[config.mk]
export PLATFORM = ihp-sg13g2
export DESIGN_NAME = entry_timer_sequencer
export DESIGN_NICKNAME = d
export VERILOG_FILES = /design/src/rtl/entry_timer_pkg.sv /design/src/rtl/timeout_counter.sv /design/src/rtl/entry_timer_sequencer.sv
export SDC_FILE = /design/constraint.sdc
export NUM_CORES = 1
export LEC_CHECK = 0
export BUFFER_PORTS_ARGS = -buffer_cell sg13g2_buf_2
export CAP_MARGIN = 20
export CORE_ASPECT_RATIO = 1.2
export CORE_MARGIN = 24
export CORE_UTILIZATION = 37
export DETAILED_ROUTE_END_ITERATION = 6
export SYNTH_ARGS = -nofsm -noshare
export SYNTH_HDL_FRONTEND = slang
export SYNTH_SLANG_ARGS = --single-unit
[constraint.sdc]
create_clock -name clk -period 1.7 [get_ports clk]
set_input_delay 0.255 -clock clk [delete_from_list [all_inputs] [get_ports clk]]
set_output_delay 0.255 -clock clk [all_outputs]
set_load 0.01 [all_outputs]
[src/rtl/entry_timer_pkg.sv]
// Shared encodings and defaults for the keypad entry / timer preset path.
package entry_timer_pkg;
  typedef enum logic [1:0] {
    IDLE    = 2'd0,
    ENTRY   = 2'd1,
    LOAD    = 2'd2,
    EXPIRED = 2'd3
  } state_t;

  localparam logic [3:0] KEY_ENTER  = 4'hA;
  localparam logic [3:0] KEY_CANCEL = 4'hB;

  localparam int DIGITS_DEF        = 4;
  localparam int TIMEOUT_TICKS_DEF = 3;

  function automatic logic is_digit(input logic [3:0] k);
    return k <= 4'd9;
  endfunction
endpackage

[src/rtl/timeout_counter.sv]
// Saturating inactivity counter; expired looks one increment ahead so the
// FSM can leave ENTRY on the same edge that the limit is reached.
module timeout_counter #(
  parameter int CNT_W = 3,
  parameter int LIMIT = 3
) (
  input  logic clk,
  input  logic clear,
  input  logic restart,
  input  logic en,
  output logic expired
);
  logic [CNT_W-1:0] r_count;

  always_ff @(posedge clk or posedge clear) begin
    if (clear)                        r_count <= '0;
    else if (restart)                 r_count <= '0;
    else if (en && (r_count != '1))   r_count <= r_count + CNT_W'(1);
  end

  assign expired = (({1'b0, r_count} + {{CNT_W{1'b0}}, en}) == (CNT_W+1)'(LIMIT));
endmodule

[src/rtl/entry_timer_sequencer.sv]
// Keypad entry controller: assembles a BCD preset, strobes it to the timer,
// and abandons entry after TIMEOUT_TICKS idle ticks.
module entry_timer_sequencer
  import entry_timer_pkg::*;
#(
  parameter int DIGITS        = DIGITS_DEF,
  parameter int TIMEOUT_TICKS = TIMEOUT_TICKS_DEF,
  parameter int CNT_W         = 3
) (
  input  logic                clk,
  input  logic                clear,
  input  logic                tick,
  input  logic                key_valid,
  input  logic [3:0]          key_code,
  input  logic                busy,
  output logic [4*DIGITS-1:0] value,
  output logic                load,
  output logic                timeout,
  output logic [1:0]          state_o
);
  localparam int NW = $clog2(DIGITS + 1);

  state_t              r_state, w_nstate;
  logic [4*DIGITS-1:0] r_value, w_nvalue;
  logic [NW-1:0]       r_ndig, w_nndig;
  logic                r_load, r_timeout;
  logic                w_digit, w_room, w_restart, w_en, w_expired;

  assign w_digit   = key_valid && is_digit(key_code);
  assign w_room    = r_ndig < NW'(DIGITS);
  assign w_restart = w_digit && ((r_state == IDLE) || ((r_state == ENTRY) && w_room));
  // Any key in the same cycle swallows the tick, even one with no effect.
  assign w_en      = (r_state == ENTRY) && tick && !key_valid;

  timeout_counter #(.CNT_W(CNT_W), .LIMIT(TIMEOUT_TICKS)) u_tmo (
    .clk     (clk),
    .clear   (clear),
    .restart (w_restart),
    .en      (w_en),
    .expired (w_expired)
  );

  always_ff @(posedge clk or posedge clear) begin
    if (clear) begin
      r_state   <= IDLE;
      r_value   <= '0;
      r_ndig    <= '0;
      r_load    <= 1'b0;
      r_timeout <= 1'b0;
    end else begin
      r_state   <= w_nstate;
      r_value   <= w_nvalue;
      r_ndig    <= w_nndig;
      r_load    <= (r_state == LOAD);
      r_timeout <= (w_nstate == EXPIRED);
    end
  end

  always_comb begin
    w_nstate = r_state;
    w_nvalue = r_value;
    w_nndig  = r_ndig;
    unique case (r_state)
      IDLE: if (w_digit) begin
        w_nvalue = {{(4*DIGITS-4){1'b0}}, key_code};
        w_nndig  = NW'(1);
        w_nstate = ENTRY;
      end
      ENTRY: begin
        if (key_valid) begin
          if (w_digit) begin
            if (w_room) begin
              w_nvalue = {r_value[4*DIGITS-5:0], key_code};
              w_nndig  = r_ndig + NW'(1);
            end
          end else if ((key_code == KEY_ENTER) && !busy) begin
            w_nstate = LOAD;
          end else if (key_code == KEY_CANCEL) begin
            w_nvalue = '0;
            w_nndig  = '0;
            w_nstate = IDLE;
          end
        end else if (w_en && w_expired) begin
          w_nvalue = '0;
          w_nndig  = '0;
          w_nstate = EXPIRED;
        end
      end
      LOAD: begin
        w_nndig  = '0;
        w_nstate = IDLE;
      end
      EXPIRED: if (key_valid) w_nstate = IDLE;
      default: w_nstate = IDLE;
    endcase
  end

  assign value   = r_value;
  assign load    = r_load;
  assign timeout = r_timeout;
  assign state_o = r_state;
endmodule

==> key figures <==
Outcome
  • Status: finished, final reports clean

Placed design
  • PortBufs: 28
  • RD Place Congestion: between 0.5 and 0.6
  • Post-DP HPWL: 3.54 mm
  • Placed cell count: between 150 and 200

Timing
  • Pins over their fanout limit: 0
  • Min Tclk post-route: 1270 ps
  • Final setup fails: 0
  • Fin. max-slew vios: 0
  • FMAX: 788 MHz
  • Fin crit share: 74.6%
  • Setup_tns: 0 ps
  • Hold Fails Final Rpt: 0
  • Final Skew: between 3 and 4 ps
  • Setup repair after global routing missed its margin: no
  • Actual slew at the worst max-slew pin: between 200 and 300 ps
  • Max-Slew Margin vs Limit: slightly below 90%

Layout
  • Fillers: between 300 and 400
  • Nets: ~190
  • Share of layout cells above drive strength 1: between 20 and 25%
  • Post-route insts no fill: ~180
  • Area Growth Syn to Fin: 14.3%
  • N_diodes: 0
  • FF/Latch Area: ~0.0013 mm²
  • Multi-input logic area: roughly 850 µm²
  • Fin util: around 44%

Logic synthesis
  • Dominant cell type by area after synthesis: dfrbpq_1
  • Syn_nets: 152
  • Yosys Warn Count: 1
  • Synth top area share: a little over half
  • Top post-synthesis cells by area: dfrbpq_1 (55%), o21ai_1 (9.4%), nand2_1 (5.6%), inv_1 (5.2%), nor2_1 (3.8%)
  • Post-synthesis compound-gate area fraction: between 10% and 20%
  • Synth Instances: roughly 140
  • Simple-gate portion of the synthesized area: between 10% and 20%
  • Mux cell area share after synthesis: 3.45%
  • Xor-xnor portion of the synthesized cell area: 0%
  • Main combinational cell family by area after synthesis: simple AND/OR/NAND/NOR gates
  • Synthesized area per cell: 16.2 µm²
  • Cell variety after synth: 22
  • Post-synthesis sequential area ratio: a little over half
  • Post-Syn Area: 0.00232 mm²
  • Seq cells post-synth: 26

Flow run
  • Max Cap Viol: 0

Clock tree
  • Clk pin slew, worst setup/hold paths: about 50 ps
  • Hold buffer count at cts: 0
  • Setup bufs post-CTS: 0
  • Clock tree buffer depth: 2
  • Resized cells post-CTS: 0
  • CTS Sinks: 26
  • # H-tree levels: 2
  • CTS tree: built
  • CTS buffer count: 5
  • CTS root buffer: buf_4
  • Worst-Skew Late Latency: approximately 190 ps

Drt
  • Drt first pass iters: 4
  • Vias per cell: around 5.8
  • Routed WL: between 4 and 5 mm
  • Routed length per instance: 23.4 µm
  • DRT iter0 DRCs: 48
  • Final ANT Viol Nets: 0
  • Via count: about 1100
  • Drt drc: 0

Worst setup path
  • R2r setup slk: ~430 ps
  • Crit path capture type: flip-flop
  • Crit path max fanout: 8
  • Worst EP required: approximately 1800 ps
  • Critical path startpoint category: flip-flop
  • CP Class: reg -> reg
  • Critical path arrival: between 1000 and 1500 ps

Floorplan
  • Starting Density: 38.7%
  • Die Width: around 120 µm
  • Number of top-level pins: 29
  • Die H: ~130 µm
  • Die ar.: 0.0162 mm²
  • Tap cells: 0
  • Core ar.: approximately 0.006 mm²
  • Std cell rows: 22

Power
  • PwrDens: between 700 and 800 mW/mm²
  • Pleak: approximately 0.22 µW
  • Max VDD drop: between 3000 and 4000 µV

Global route
  • First-pass GRT wire length: about 6.8 mm
  • Vias in the first global route: 1067
  • Pin count of the biggest net entering global routing: 9
  • GR Overflow Total: 0
  • Global Route Usage Sum: under 10%
  • Initial antenna violation count: 0

Worst hold path
  • Min-delay worst type: reg -> reg
[cell families after synthesis]
kind of cell    after synthesis
compound gates               33
buf+inv                      26
flops                        26
mux                           4
simple gates                 54
[path summary, 6_finish.rpt]
check | start | endpoint | cells after the start
max in group asynchronous | clear | value[5]$_DFFE_PP0P_ | 3
min in group asynchronous | clear | value[2]$_DFFE_PP0P_ | 2
hold reg to reg | value[7]$_DFFE_PP0P_ | value[11]$_DFFE_PP0P_ | 2
hold / removal | value[7]$_DFFE_PP0P_ | value[11]$_DFFE_PP0P_ | 2
setup / recovery | state_o[0]$_DFF_PP0_ | value[4]$_DFFE_PP0P_ | 6
setup reg to reg | state_o[0]$_DFF_PP0_ | value[4]$_DFFE_PP0P_ | 6
[cell usage after synthesis (all sizes together)]
| master | number |
|---|---|
| and2 | 2 |
| inv | 22 |
| a22oi | 1 |
| a221oi | 1 |
| dfrbpq | 26 |
| buf | 4 |
| nand3 | 2 |
| nor4 | 5 |
| nor2b | 4 |
| nand3b | 2 |
| a21oi | 7 |
| nand2 | 19 |
| nor2 | 12 |
| o21ai | 24 |
| nor3 | 5 |
| nand2b | 3 |
| mux2 | 4 |
[metal layers]
metal	share of wire (%)	vias to the layer above	GRT usage, %	wire, µm
Metal1	-	573	-	-
Metal2	53	466	9.45	2260
Metal3	46	17	6.28	1990
Metal4	1.0	0	0	43
Metal5	0	-	0	0
[state kept, by name, indices dropped and copies added (netlist names)]
| register | count |
|---|---|
| r_ndig | 3 |
| value | 16 |
| load | 1 |
| state_o | 2 |
| u_tmo.r_count | 3 |
| timeout | 1 |
[critical path, cell delays in order, from the launching register on]
cell and delay (ps):
dfrbpq_1 280, nand3b_1 130, o21ai_1 190, o21ai_1 100, a21oi_2 160, buf_1 200, o21ai_1 80
[where the power goes]
group | internal (µW) | total (µW) | switching [µW]
logic | 207 | 460 | 253
registers | 1070 | 1170 | 100
clock network | 112 | 233 | 121
[area by class of cell]
class,count,area share (%)
sequential,26,48.1
multi-input combinational,91,32.2
timing repair buffer,37,12.1
inverter,22,4.52
clock buffer,5,2.74
clock inverter,2,0.411
[through the flow]
stage	hold WS [ps]	total power (µW)	setup WS, ps	cell area, µm²
after floorplan	283	1480	642	2320
after global placement	286	1630	459	2570
after detailed placement	290	1650	441	2570
after CTS	303	1880	427	2650
after global routing	320	1970	270	2650
final	296	1860	432	2650
[placed cells by master, fill, tap and decap left out]
cell type / count
a21oi_1: 6
a21oi_2: 1
a221oi_1: 1
a22oi_1: 1
and2_1: 2
buf_1: 9
buf_2: 28
buf_4: 5
dfrbpq_1: 26
inv_1: 24
mux2_2: 4
nand2_1: 18
nand2_2: 1
nand2b_1: 3
nand3_1: 2
nand3b_1: 2
nor2_1: 12
nor2b_1: 4
nor3_1: 4
nor3_2: 1
nor4_1: 5
o21ai_1: 24
No activity file was read; power rests on OpenSTA's default activity.
